[config.mk]
export PLATFORM = ihp-sg13g2
export DESIGN_NAME = aes_ctr_ctrl
export DESIGN_NICKNAME = d
export VERILOG_FILES = /design/src/rtl/aes_ctr_ctrl.sv
export SDC_FILE = /design/constraint.sdc
export NUM_CORES = 1
export LEC_CHECK = 0
export ABC_AREA = 1
export BUFFER_PORTS_ARGS = -buffer_cell sg13g2_buf_4
export CAP_MARGIN = 15
export CORE_ASPECT_RATIO = 0.7
export CORE_UTILIZATION = 58
export CTS_CLUSTER_DIAMETER = 150
export DETAILED_ROUTE_END_ITERATION = 10
export GPL_TIMING_DRIVEN = 0
export PLACE_DENSITY = 0.95
export SYNTH_ARGS = -nofsm -noshare
export SYNTH_HDL_FRONTEND = slang
export SYNTH_SLANG_ARGS = --single-unit
[constraint.sdc]
create_clock -name clk -period 3.95 [get_ports clk]
set_input_delay 0.5925 -clock clk [delete_from_list [all_inputs] [get_ports clk]]
set_output_delay 0.5925 -clock clk [all_outputs]
set_load 0.01 [all_outputs]
[src/rtl/aes_ctr_ctrl.sv]
// rtl/aes_ctr_ctrl.sv - AES-128 CTR-mode sequencer around one external aes_core
// Loads the key, issues counter blocks, buffers keystream and XORs it onto the plaintext stream.
module aes_ctr_ctrl #(
  parameter int KS_DEPTH = 2,
  parameter int LEN_W    = 16
) (
  input  logic             clk,
  input  logic             rst_n,
  input  logic             start,
  input  logic [127:0]     key,
  input  logic [127:0]     iv,
  input  logic [LEN_W-1:0] num_blocks,
  output logic             busy,
  output logic             done,
  output logic             ctr_wrap_err,
  input  logic             pt_valid,
  output logic             pt_ready,
  input  logic [127:0]     pt_data,
  output logic             ct_valid,
  input  logic             ct_ready,
  output logic [127:0]     ct_data,
  input  logic             core_key_ready,
  output logic             core_key_valid,
  output logic [127:0]     core_main_key,
  input  logic             core_data_ready,
  output logic             core_data_valid,
  output logic [127:0]     core_data_in,
  input  logic             core_out_valid,
  input  logic [127:0]     core_out
);

  localparam int PW = (KS_DEPTH > 1) ? $clog2(KS_DEPTH) : 1;
  localparam int CW = $clog2(KS_DEPTH + 1);

  typedef enum logic [1:0] {S_IDLE, S_LOAD_KEY, S_RUN} state_t;

  state_t           r_state;
  logic [127:0]     r_key;
  logic [95:0]      r_iv_hi;
  logic [31:0]      r_ctr;
  logic [LEN_W-1:0] r_num;
  logic [LEN_W-1:0] r_issued;
  logic [LEN_W-1:0] r_done_cnt;
  logic             r_busy;
  logic             r_done;
  logic             r_wrap_err;
  logic             r_core_key_valid;
  logic [127:0]     r_core_main_key;
  logic             r_core_data_valid;
  logic [127:0]     r_core_data_in;
  logic [CW-1:0]    r_outstanding;
  logic [CW-1:0]    r_count;
  logic [PW-1:0]    r_wr_ptr;
  logic [PW-1:0]    r_rd_ptr;
  logic [127:0]     r_mem [KS_DEPTH];

  logic w_run;
  logic w_buf_empty;
  logic w_xfer;
  logic w_push;
  logic w_issue;
  logic [CW:0] w_in_use;

  function automatic logic [PW-1:0] ptr_inc(input logic [PW-1:0] p);
    return (p == PW'(KS_DEPTH - 1)) ? '0 : p + PW'(1);
  endfunction

  assign w_run       = (r_state == S_RUN);
  assign w_buf_empty = (r_count == '0);
  assign w_in_use    = {1'b0, r_outstanding} + {1'b0, r_count};
  // Blocks in flight plus buffered never exceed the buffer, so returns cannot overflow it
  assign w_issue     = w_run && (r_issued < r_num) && (w_in_use < (CW+1)'(KS_DEPTH)) && core_data_ready;
  assign w_push      = w_run && core_out_valid;

  assign ct_valid = w_run & pt_valid & ~w_buf_empty;
  assign pt_ready = w_run & ct_ready & ~w_buf_empty;
  assign ct_data  = (w_run && !w_buf_empty) ? (pt_data ^ r_mem[r_rd_ptr]) : '0;
  assign w_xfer   = ct_valid & ct_ready;

  assign busy            = r_busy;
  assign done            = r_done;
  assign ctr_wrap_err    = r_wrap_err;
  assign core_key_valid  = r_core_key_valid;
  assign core_main_key   = r_core_main_key;
  assign core_data_valid = r_core_data_valid;
  assign core_data_in    = r_core_data_in;

  always_ff @(posedge clk) begin
    if (w_push) r_mem[r_wr_ptr] <= core_out;
  end

  always_ff @(posedge clk or negedge rst_n) begin
    if (!rst_n) begin
      r_outstanding <= '0;
      r_count       <= '0;
      r_wr_ptr      <= '0;
      r_rd_ptr      <= '0;
    end else begin
      if (w_push) r_wr_ptr <= ptr_inc(r_wr_ptr);
      if (w_xfer) r_rd_ptr <= ptr_inc(r_rd_ptr);
      case ({w_push, w_xfer})
        2'b10:   r_count <= r_count + CW'(1);
        2'b01:   r_count <= r_count - CW'(1);
        default: r_count <= r_count;
      endcase
      case ({w_issue, w_push})
        2'b10:   r_outstanding <= r_outstanding + CW'(1);
        2'b01:   r_outstanding <= r_outstanding - CW'(1);
        default: r_outstanding <= r_outstanding;
      endcase
    end
  end

  always_ff @(posedge clk or negedge rst_n) begin
    if (!rst_n) begin
      r_state           <= S_IDLE;
      r_key             <= '0;
      r_iv_hi           <= '0;
      r_ctr             <= '0;
      r_num             <= '0;
      r_issued          <= '0;
      r_done_cnt        <= '0;
      r_busy            <= 1'b0;
      r_done            <= 1'b0;
      r_wrap_err        <= 1'b0;
      r_core_key_valid  <= 1'b0;
      r_core_main_key   <= '0;
      r_core_data_valid <= 1'b0;
      r_core_data_in    <= '0;
    end else begin
      r_done            <= 1'b0;
      r_core_key_valid  <= 1'b0;
      r_core_main_key   <= '0;
      r_core_data_valid <= 1'b0;
      r_core_data_in    <= '0;
      case (r_state)
        S_IDLE: begin
          if (start) begin
            r_key      <= key;
            r_iv_hi    <= iv[127:32];
            r_ctr      <= iv[31:0];
            r_num      <= num_blocks;
            r_issued   <= '0;
            r_done_cnt <= '0;
            r_wrap_err <= 1'b0;
            if (num_blocks == '0) begin
              r_done <= 1'b1;
            end else begin
              r_busy  <= 1'b1;
              r_state <= S_LOAD_KEY;
            end
          end
        end
        S_LOAD_KEY: begin
          if (core_key_ready) begin
            r_core_key_valid <= 1'b1;
            r_core_main_key  <= r_key;
            r_state          <= S_RUN;
          end
        end
        S_RUN: begin
          if (w_issue) begin
            r_core_data_valid <= 1'b1;
            r_core_data_in    <= {r_iv_hi, r_ctr};
            r_ctr             <= r_ctr + 32'd1;
            r_issued          <= r_issued + LEN_W'(1);
            if (r_ctr == 32'hFFFF_FFFF) r_wrap_err <= 1'b1;
          end
          if (w_xfer) begin
            r_done_cnt <= r_done_cnt + LEN_W'(1);
            if (r_done_cnt + LEN_W'(1) == r_num) begin
              r_state <= S_IDLE;
              r_busy  <= 1'b0;
              r_done  <= 1'b1;
            end
          end
        end
        default: r_state <= S_IDLE;
      endcase
    end
  end

endmodule
==> results of run 1 <==
-- kinds of logic after synthesis --
group | after synthesis | share of synthesized area (%)
and+or+nand+nor | 918 | 12.1
buffers and inverters | 543 | 5.26
other | 1 | 0.0115
xor gates and xnor gates | 36 | 0.830
DFF | 829 | 64.5
AOI/OAI and AO/OA | 735 | 10.8
muxes | 228 | 6.57
-- report_power, final --
group,internal (mW),switching (mW),total (mW)
clock network,4.76,2.63,7.39
registers,15.4,1.20,16.6
logic,3.49,4.38,7.87
-- per-layer routing --
metal,vias up,global-route usage [%]
Metal4,137,7.05
Metal2,16700,50.6
Metal3,3131,28.7
Metal1,14300,-
Metal5,-,0.403
-- placed cells by master (no fill, tap or decap), types with 108 or more instances in the layout --
cell type | Yosys | layout
nand2_1 | 359 | 359
o21ai_1 | 540 | 540
inv_1 | 358 | 358
buf_4 | 1 | 927
nand2b_1 | 135 | 135
buf_1 | 183 | 447
buf_16 | 0 | 129
mux2_1 | 228 | 228
nor2b_1 | 230 | 230
tiehi | 1 | 256
a21oi_1 | 154 | 154
dfrbpq_1 | 829 | 829
nor2_1 | 108 | 108
-- worst max-delay path, delay by kind of cell (launching register included) --
| family | cells | cell delay, ns |
|---|---|---|
| AO/OA/AOI/OAI | 3 | 0.59 |
| flip-flops | 1 | 0.19 |
| buffers and inverters | 7 | 1.58 |
| AND/OR/NAND/NOR | 1 | 0.26 |
-- metrics by stage --
step,std cells,power [mW]
after detailed placement,4735,23.8
after global routing,4865,32.6
final,4865,31.8
after CTS,4865,31.5
after global placement,4471,22.9
after floorplan,3545,20.2
-- state kept, by name (all words and copies together), names as in the netlist --
register and cells:
r_state 2, r_iv_hi 96, r_done_cnt 16, core_key_valid 1
done 1, r_outstanding 2, r_mem 256, r_count 2
core_data_in 128, core_main_key 128, r_issued 16, busy 1
r_rd_ptr 1, r_ctr 32, ctr_wrap_err 1, r_num 16
r_key 128, r_wr_ptr 1, core_data_valid 1
-- final cells by class --
type | instances | area, µm² | area share [%]
buffer | 185 | 1370 | 1.59
clock buffer | 130 | 5880 | 6.83
inverter | 358 | 1950 | 2.26
multi-input combinational | 1917 | 19100 | 22.1
sequential | 829 | 40600 | 47.2
tie | 256 | 1860 | 2.16
timing repair buffer | 1190 | 15400 | 17.8
-- worst max-delay path by stage --
stage / depth (start not counted) / end / slack [ns]
finish: 11 / ct_data[31] / 0.40
global route: 11 / ct_data[31] / 0.12
CTS: 11 / ct_data[31] / 0.30
detailed placement: 11 / ct_data[31] / 0.72
global placement: 1 / r_issued[15] / -0.46
floorplan: 17 / r_ctr[31] / 1.58
-- Yosys cell counts --
library cell	instances	share of area, %
nor4_1	9	0.16
nand2_2	2	0.035
nand3_1	22	0.32
nand4_1	18	0.31
and2_1	2	0.029
nand2b_1	135	1.9
tiehi	1	0.012
a21oi_1	154	2.2
nor2b_1	230	3.3
dfrbpq_1	829	64
inv_1	358	3.1
a22oi_1	23	0.40
nor2_1	108	1.2
nor3_2	8	0.21
nor3_1	24	0.35
or2_1	1	0.014
o21ai_1	540	7.8
mux2_1	228	6.6
buf_1	183	2.1
xnor2_1	28	0.65
buf_8	1	0.037
a221oi_1	18	0.41
nand2_1	359	4.1
xor2_1	8	0.18
buf_4	1	0.023
==> flow_summary.yaml, run 1 <==
outcome:
  status: "finished, violations left"
  violations: "fanout limit"
setup_path:
  worstSetupStartpointType: "register"
  reg2reg_from: "r_ctr[1]"
  slowest_stage: "buf_1"
  critPathMaxStageDelay_ns: 0.33
  reg2regPathDepth: 17
  worst_r2r_endpoint: "r_ctr[30]"
  crit_start: "r_state[0]"
  path_cells: "buf_1 -> nor2_1 -> inv_1 -> a21oi_1 -> buf_1 -> buf_1 -> buf_1 -> buf_1 -> o21ai_1 -> a21oi_1 -> buf_4"
  worst_ep_required_time_ns: 3.36
  path_max_fanout: 8
  critical_path_class: "register to output pin"
  arrival_ns: 2.96
  worstSetupEndpointType: "output pin"
  rrSetupSlack_ns: 0.59
  critical-path-top-cell-by-count: "buf_1"
detailed_routing:
  top_layer: "Metal5"
  viasPerCell: 7.04
  firstDrtPassIters: 5
  drtIter0Drc: 3948
  final_antenna_net_count: 0
  via_count: 34300
  wl_metal4_mm: 34.4
  drc: 0
  wl_metal3_mm: 84.9
  wl_mm: 223
  routedWlPerCell_um: 45.9
  wl_metal2_mm: 102
synth:
  ys_types: 25
  seq_area_frac_synth_pct: 64.5
  ys_ff_latch: 829
  ys_warn_count: 1
  syn_area_um2: 63000
  netlist_instances: 3290
  syn_area_per_cell_um2: 19.1
layout:
  area_growth_pct: 36.6
  final_area_um2: 86100
  antenna_cells: 0
  drive_gt1_share_pct: 22.0
  fin_util_pct: 80.4
  fin_nets: 5394
  fillers: 3212
worst_hold_path:
  hold-path-endpoint: "core_data_in[34]"
  hp-start: "r_iv_hi[2]"
  hold_path.class: "register to register"
  hold_depth: 1
cts:
  clock_sinks: 829
  cts-resized-gates: 0
  ctsHtreeMaxLevel: 4
  cts_setup_buffers: 0
  cts_max_path_buffers: 3
  cts-root-buf: "buf_16"
  cts.clk_slew.worst_paths_ns: 0.03
  cts_tree: "built"
  worstSkewPairLatency_ns: 0.36
  cts_buffers: 121
  postCtsHoldBufs: 0
pwr:
  p_leak_nw: 2270
  ir_drop_v: 0.00891
  p_per_area_nw_per_um2: 370
floorplan:
  die_area_um2: 133000
  fp.dieW_um: 429
  die_h_um: 311
  nWellTaps: 0
  coreArea_um2: 107000
  num_io_pins: 927
  rows: 72
  start_util_pct: 58.8
timing:
  slew_headroom_pct: 82.0
  min_period_over_period_pct: 89.9
  fin_skew_ns: 0.0285
  slew_viol_final: 0
  tns_ns: 0
  hold_viol_final: 0
  grt_setup_unrepaired: "false"
  setup_slack_ns: 0.398
  worstMarginPinSlew_ns: 0.453
  drv_fanout: 1
  hold_ws_ns: 0.257
  min_period_ns: 3.55
  setup_viol: 0
  fmax_mhz: 282
grt:
  grt_pass1_vias: 32200
  gr-total-overflow: 0
  grt.total_usage_pct: 21.0
  grt_pass1_wl_mm: 306
  grt_max_degree: 17
  antenna_found_initial: 0
placement:
  gp_congestion: 0.594
  place_area_um2: 80200
  dp_slack_ns: 0.724
  place_hpwl_mm: 165
  io_buffers: 926
flow_run:
  drv_cap: 0
Power figures use the tool's default switching activity.
==> run 2: changes to the inputs <==
--- a/config.mk
+++ b/config.mk
@@ -12,7 +12,6 @@
 export CORE_UTILIZATION = 58
 export CTS_CLUSTER_DIAMETER = 150
 export DETAILED_ROUTE_END_ITERATION = 10
-export GPL_TIMING_DRIVEN = 0
 export PLACE_DENSITY = 0.95
 export SYNTH_ARGS = -nofsm -noshare
 export SYNTH_HDL_FRONTEND = slang
==> flow_summary.yaml, run 2 (synthesized netlist as in run 1, its figures left out) <==
timing:
  slew_headroom_pct: 84.8
  hold_ws_ns: 0.257
  fmax_mhz: 300
  hold_viol_final: 0
  grt_setup_unrepaired: "false"
  tns_ns: 0
  setup_viol: 0
  min_period_ns: 3.34
  worstMarginPinSlew_ns: 0.380
  setup_slack_ns: 0.613
  fin_skew_ns: 0.0339
  drv_fanout: 1
  slew_viol_final: 0
  min_period_over_period_pct: 84.5
detailed_routing:
  final_antenna_net_count: 0
  wl_metal3_mm: 75.4
  drtIter0Drc: 3571
  wl_metal4_mm: 28.8
  via_count: 33100
  routedWlPerCell_um: 42.8
  drc: 0
  firstDrtPassIters: 7
  wl_metal2_mm: 98.2
  wl_mm: 204
  top_layer: "Metal5"
  viasPerCell: 6.95
pwr:
  clock_power_share_pct: 23.4
  switching_share_pct: 25.0
  ir_drop_v: 0.0157
  fin_total_pwr_mw: 31.4
  pwr-share-seq_pct: 53.1
  switchingPower_mw: 7.83
  internal_power_mw: 23.5
  p_leak_nw: 2330
  combPwrFrac_pct: 23.5
  p_per_area_nw_per_um2: 368
setup_path:
  reg2reg_from: "r_ctr[1]"
  worst_r2r_endpoint: "r_ctr[31]"
  rrSetupSlack_ns: 0.79
  reg2regPathDepth: 15
  path_max_fanout: 8
  arrival_ns: 2.74
  worst_ep_required_time_ns: 3.36
  worstSetupStartpointType: "register"
  critical_path_class: "register to output pin"
  worstSetupEndpointType: "output pin"
placement:
  dp_slack_ns: 1.07
  dp.cells: 4633
  gp_congestion: 0.612
  place_hpwl_mm: 150
  io_buffers: 926
  place_area_um2: 79400
layout:
  regArea_um2: 40600
  fillers: 3113
  final_cell_mix: "buf_4 (926), dfrbpq_1 (829), o21ai_1 (540)"
  layout.cells.non_filler: 4763
  final_area_um2: 85300
  mostFrequentLayoutCell: "buf_4"
  fin_nets: 5292
  drive_gt1_share_pct: 22.4
  regMostFlops: "r_mem"
  area_growth_pct: 35.4
  largest_reg_flops: 256
  multi_input_area_um2: 19100
  antenna_cells: 0
  fin_util_pct: 79.6
flow_run:
  drv_cap: 0
floorplan:
  nWellTaps: 0
  rows: 72
  num_io_pins: 927
  start_util_pct: 58.8
  die_area_um2: 133000
  coreArea_um2: 107000
  die_h_um: 311
  fp.dieW_um: 429
cts:
  cts_buffers: 121
  cts-resized-gates: 0
  cts.clk_slew.worst_paths_ns: 0.03
  clock_sinks: 829
  cts-root-buf: "buf_16"
  ctsHtreeMaxLevel: 4
  worstSkewPairLatency_ns: 0.37
  cts_setup_buffers: 0
  cts_max_path_buffers: 3
  postCtsHoldBufs: 0
  cts_tree: "built"
worst_hold_path:
  hold_depth: 1
  hp-start: "r_key[75]"
  hold-path-endpoint: "core_main_key[75]"
  hold_path.class: "register to register"
outcome:
  violations: "fanout limit"
  status: "finished, violations left"
grt:
  antenna_found_initial: 0
  grt_pass1_vias: 31200
  grt.total_usage_pct: 19.1
  grt_pass1_wl_mm: 284
  grt_max_degree: 17
  gr-total-overflow: 0
[run 2: layout make-up]
class	instances	area share [%]
sequential	829	47.6
multi-input combinational	1917	22.3
timing repair buffer	1273	18.7
clock buffer	130	6.89
inverter	358	2.28
tie	256	2.18
[run 2: worst max-delay path by stage]
stage,startpoint,end,slack [ns],cells after the start
after floorplan,r_ctr[1],r_ctr[31],1.58,17
after global placement,r_state[1],busy,1.28,19
after detailed placement,r_ctr[1],ctr_wrap_err,1.07,14
after CTS,r_state[1],ct_data[49],0.65,13
after global routing,r_state[1],ct_data[49],0.41,13
final,r_state[1],ct_data[49],0.61,13
[run 2: per-layer routing]
metal | track usage (%) | vias up
Metal4 | 5.35 | 78
Metal5 | 0.273 | -
Metal1 | - | 14100
Metal3 | 25.2 | 2733
Metal2 | 48.3 | 16200
[run 2: critical path, stage by stage (launching register included)]
cell and delay [ns]:
dfrbpq_1 0.18, inv_1 0.06, nor2_1 0.23, inv_1 0.10
a21oi_1 0.14, buf_2 0.20, buf_1 0.22, buf_1 0.21
buf_1 0.18, buf_1 0.20, buf_1 0.25, o21ai_1 0.13
a21oi_1 0.15, buf_4 0.15
[run 2: power groups by stage]
stage          registers [mW]  clock network, mW  logic [mW]
2_1_floorplan            16.1                  0        4.10
3_3_place_gp             16.3                  0        6.50
3_5_place_dp             16.5                  0        6.86
4_1_cts                  16.6               7.29        7.18
5_1_grt                  16.8               7.57        7.80
6_report                 16.7               7.35        7.36
==> run 3: changes to the inputs <==
--- a/config.mk
+++ b/config.mk
@@ -9,10 +9,10 @@
 export BUFFER_PORTS_ARGS = -buffer_cell sg13g2_buf_4
 export CAP_MARGIN = 15
 export CORE_ASPECT_RATIO = 0.7
-export CORE_UTILIZATION = 58
+export CORE_UTILIZATION = 48
 export CTS_CLUSTER_DIAMETER = 150
 export DETAILED_ROUTE_END_ITERATION = 10
-export PLACE_DENSITY = 0.95
+export PLACE_DENSITY = 0.86
 export SYNTH_ARGS = -nofsm -noshare
 export SYNTH_HDL_FRONTEND = slang
 export SYNTH_SLANG_ARGS = --single-unit
==> constraint.sdc (replaced) <==
create_clock -name clk -period 2.96 [get_ports clk]
set_input_delay 0.444 -clock clk [delete_from_list [all_inputs] [get_ports clk]]
set_output_delay 0.444 -clock clk [all_outputs]
set_load 0.01 [all_outputs]
==> flow_summary.yaml, run 3 (synthesized netlist as in run 1, its figures left out) <==
setup_path:
  arrival_ns: 3.08
  worstSetupStartpointType: "register"
  worst_r2r_endpoint: "r_ctr[31]"
  worstSetupEndpointType: "register"
  worst_ep_required_time_ns: 3.19
  reg2reg_from: "r_ctr[1]"
  critical_path_class: "register to register"
  rrSetupSlack_ns: 0.11
  path_max_fanout: 4
  reg2regPathDepth: 15
timing:
  drv_fanout: 1
  hold_viol_final: 0
  slew_viol_final: 0
  hold_ws_ns: 0.253
  worstMarginPinSlew_ns: 0.350
  min_period_ns: 2.85
  tns_ns: 0
  fmax_mhz: 351
  fin_skew_ns: 0.0260
  slew_headroom_pct: 86.0
  setup_viol: 0
  min_period_over_period_pct: 96.2
cts:
  cts.clk_slew.worst_paths_ns: 0.03
  cts-root-buf: "buf_16"
  ctsHtreeMaxLevel: 4
  clock_sinks: 829
  postCtsHoldBufs: 0
  cts_tree: "built"
  cts_buffers: 121
  cts_max_path_buffers: 3
  worstSkewPairLatency_ns: 0.37
detailed_routing:
  firstDrtPassIters: 6
  drtIter0Drc: 2176
  wl_metal3_mm: 71.0
  routedWlPerCell_um: 36.2
  via_count: 29600
  wl_metal2_mm: 91.0
  final_antenna_net_count: 0
  wl_mm: 173
  wl_metal4_mm: 11.1
  viasPerCell: 6.16
  drc: 0
placement:
  gp_congestion: 0.564
  place_hpwl_mm: 137
  io_buffers: 926
  place_area_um2: 79600
pwr:
  p_per_area_nw_per_um2: 478
  fin_total_pwr_mw: 40.9
  ir_drop_v: 0.0119
  p_leak_nw: 3550
grt:
  grt_pass1_wl_mm: 242
  gr-total-overflow: 0
  grt_max_degree: 17
  antenna_found_initial: 0
  grt_pass1_vias: 29200
  grt.total_usage_pct: 13.6
layout:
  regMostFlops: "r_mem"
  fin_nets: 5324
  drive_gt1_share_pct: 22.9
  antenna_cells: 0
  area_growth_pct: 36.0
  fillers: 5518
  final_cell_mix: "buf_4 (930), dfrbpq_1 (829), o21ai_1 (540)"
  fin_util_pct: 66.3
  mostFrequentLayoutCell: "buf_4"
  final_area_um2: 85600
  largest_reg_flops: 256
floorplan:
  num_io_pins: 927
  die_h_um: 338
  nWellTaps: 0
  rows: 79
  start_util_pct: 48.8
  coreArea_um2: 129000
  fp.dieW_um: 468
  die_area_um2: 158000
worst_hold_path:
  hold_depth: 1
  hold-path-endpoint: "core_data_in[49]"
  hold_path.class: "register to register"
  hp-start: "r_iv_hi[17]"
outcome:
  status: "finished, violations left"
  violations: "fanout limit"
flow_run:
  drv_cap: 0
run 3: cell types whose count changed in the layout (fill, tap and decap cells not counted), sizes merged:
| cell | change |
|---|---|
| buf | +32 |
run 3: what timing repair did:
action / 4_1_cts / 5_1_grt
setup buffers: 0 / 13
endpoints found under the hold margin: 0 / 0
setup endpoints to repair: 29 / 36
pin swaps: 0 / 9
cloned: 0 / 0
gates resized for setup: 2 / 8
run 3: per-layer routing:
metal	track usage, %	share of wire (%)
Metal3	20.2	41
Metal2	34.6	53
Metal5	0.0389	0.16
Metal4	0.979	6.4
run 3: where the power goes:
| group | switching (mW) | internal [mW] |
|---|---|---|
| logic | 4.70 | 4.56 |
| clock network | 3.36 | 6.34 |
| registers | 1.44 | 20.5 |
| total | 9.50 | 31.4 |
run 3: per-stage QoR:
step,setup WS (ns),cells
6_report,0.111,4795
5_1_grt,-0.0437,4795
4_1_cts,0.0129,4782
3_5_place_dp,0.105,4652
3_3_place_gp,0.283,4652
2_1_floorplan,0.586,3545
run 3: worst max-delay path by stage:
| stage | slack, ns | to | startpoint | cells after the start |
|---|---|---|---|---|
| floorplan | 0.59 | r_ctr[31] | r_ctr[1] | 17 |
| global placement | 0.28 | r_ctr[31] | r_ctr[0] | 16 |
| detailed placement | 0.11 | r_ctr[30] | r_ctr[0] | 16 |
| CTS | 0.01 | r_ctr[31] | r_ctr[1] | 16 |
| global route | -0.04 | r_ctr[31] | r_ctr[1] | 19 |
| finish | 0.11 | r_ctr[31] | r_ctr[1] | 15 |
run 3: layout make-up:
cell class              instances  area [µm²]  share of cell area [%]
clock buffers                 130        5880                    6.86
inverters                     358        1950                    2.28
multi-input cells            1917       19100                    22.3
flip-flops and latches        829       40600                    47.4
tie cells                     256        1860                    2.17
repair buffers               1305       16300                    19.0
run 3: worst max-delay path, stage by stage (launching register included):
cell and delay (ns):
dfrbpq_1 0.22, nand2_1 0.10, nor3_2 0.12, nand4_1 0.24, nor3_2 0.15, nand4_1 0.21
nor3_2 0.15, nand4_1 0.21, nor3_1 0.22, nand4_1 0.27, nor3_1 0.20, nand4_1 0.22
nor3_1 0.17, nand4_1 0.12, nand3_1 0.07, nand2_1 0.05
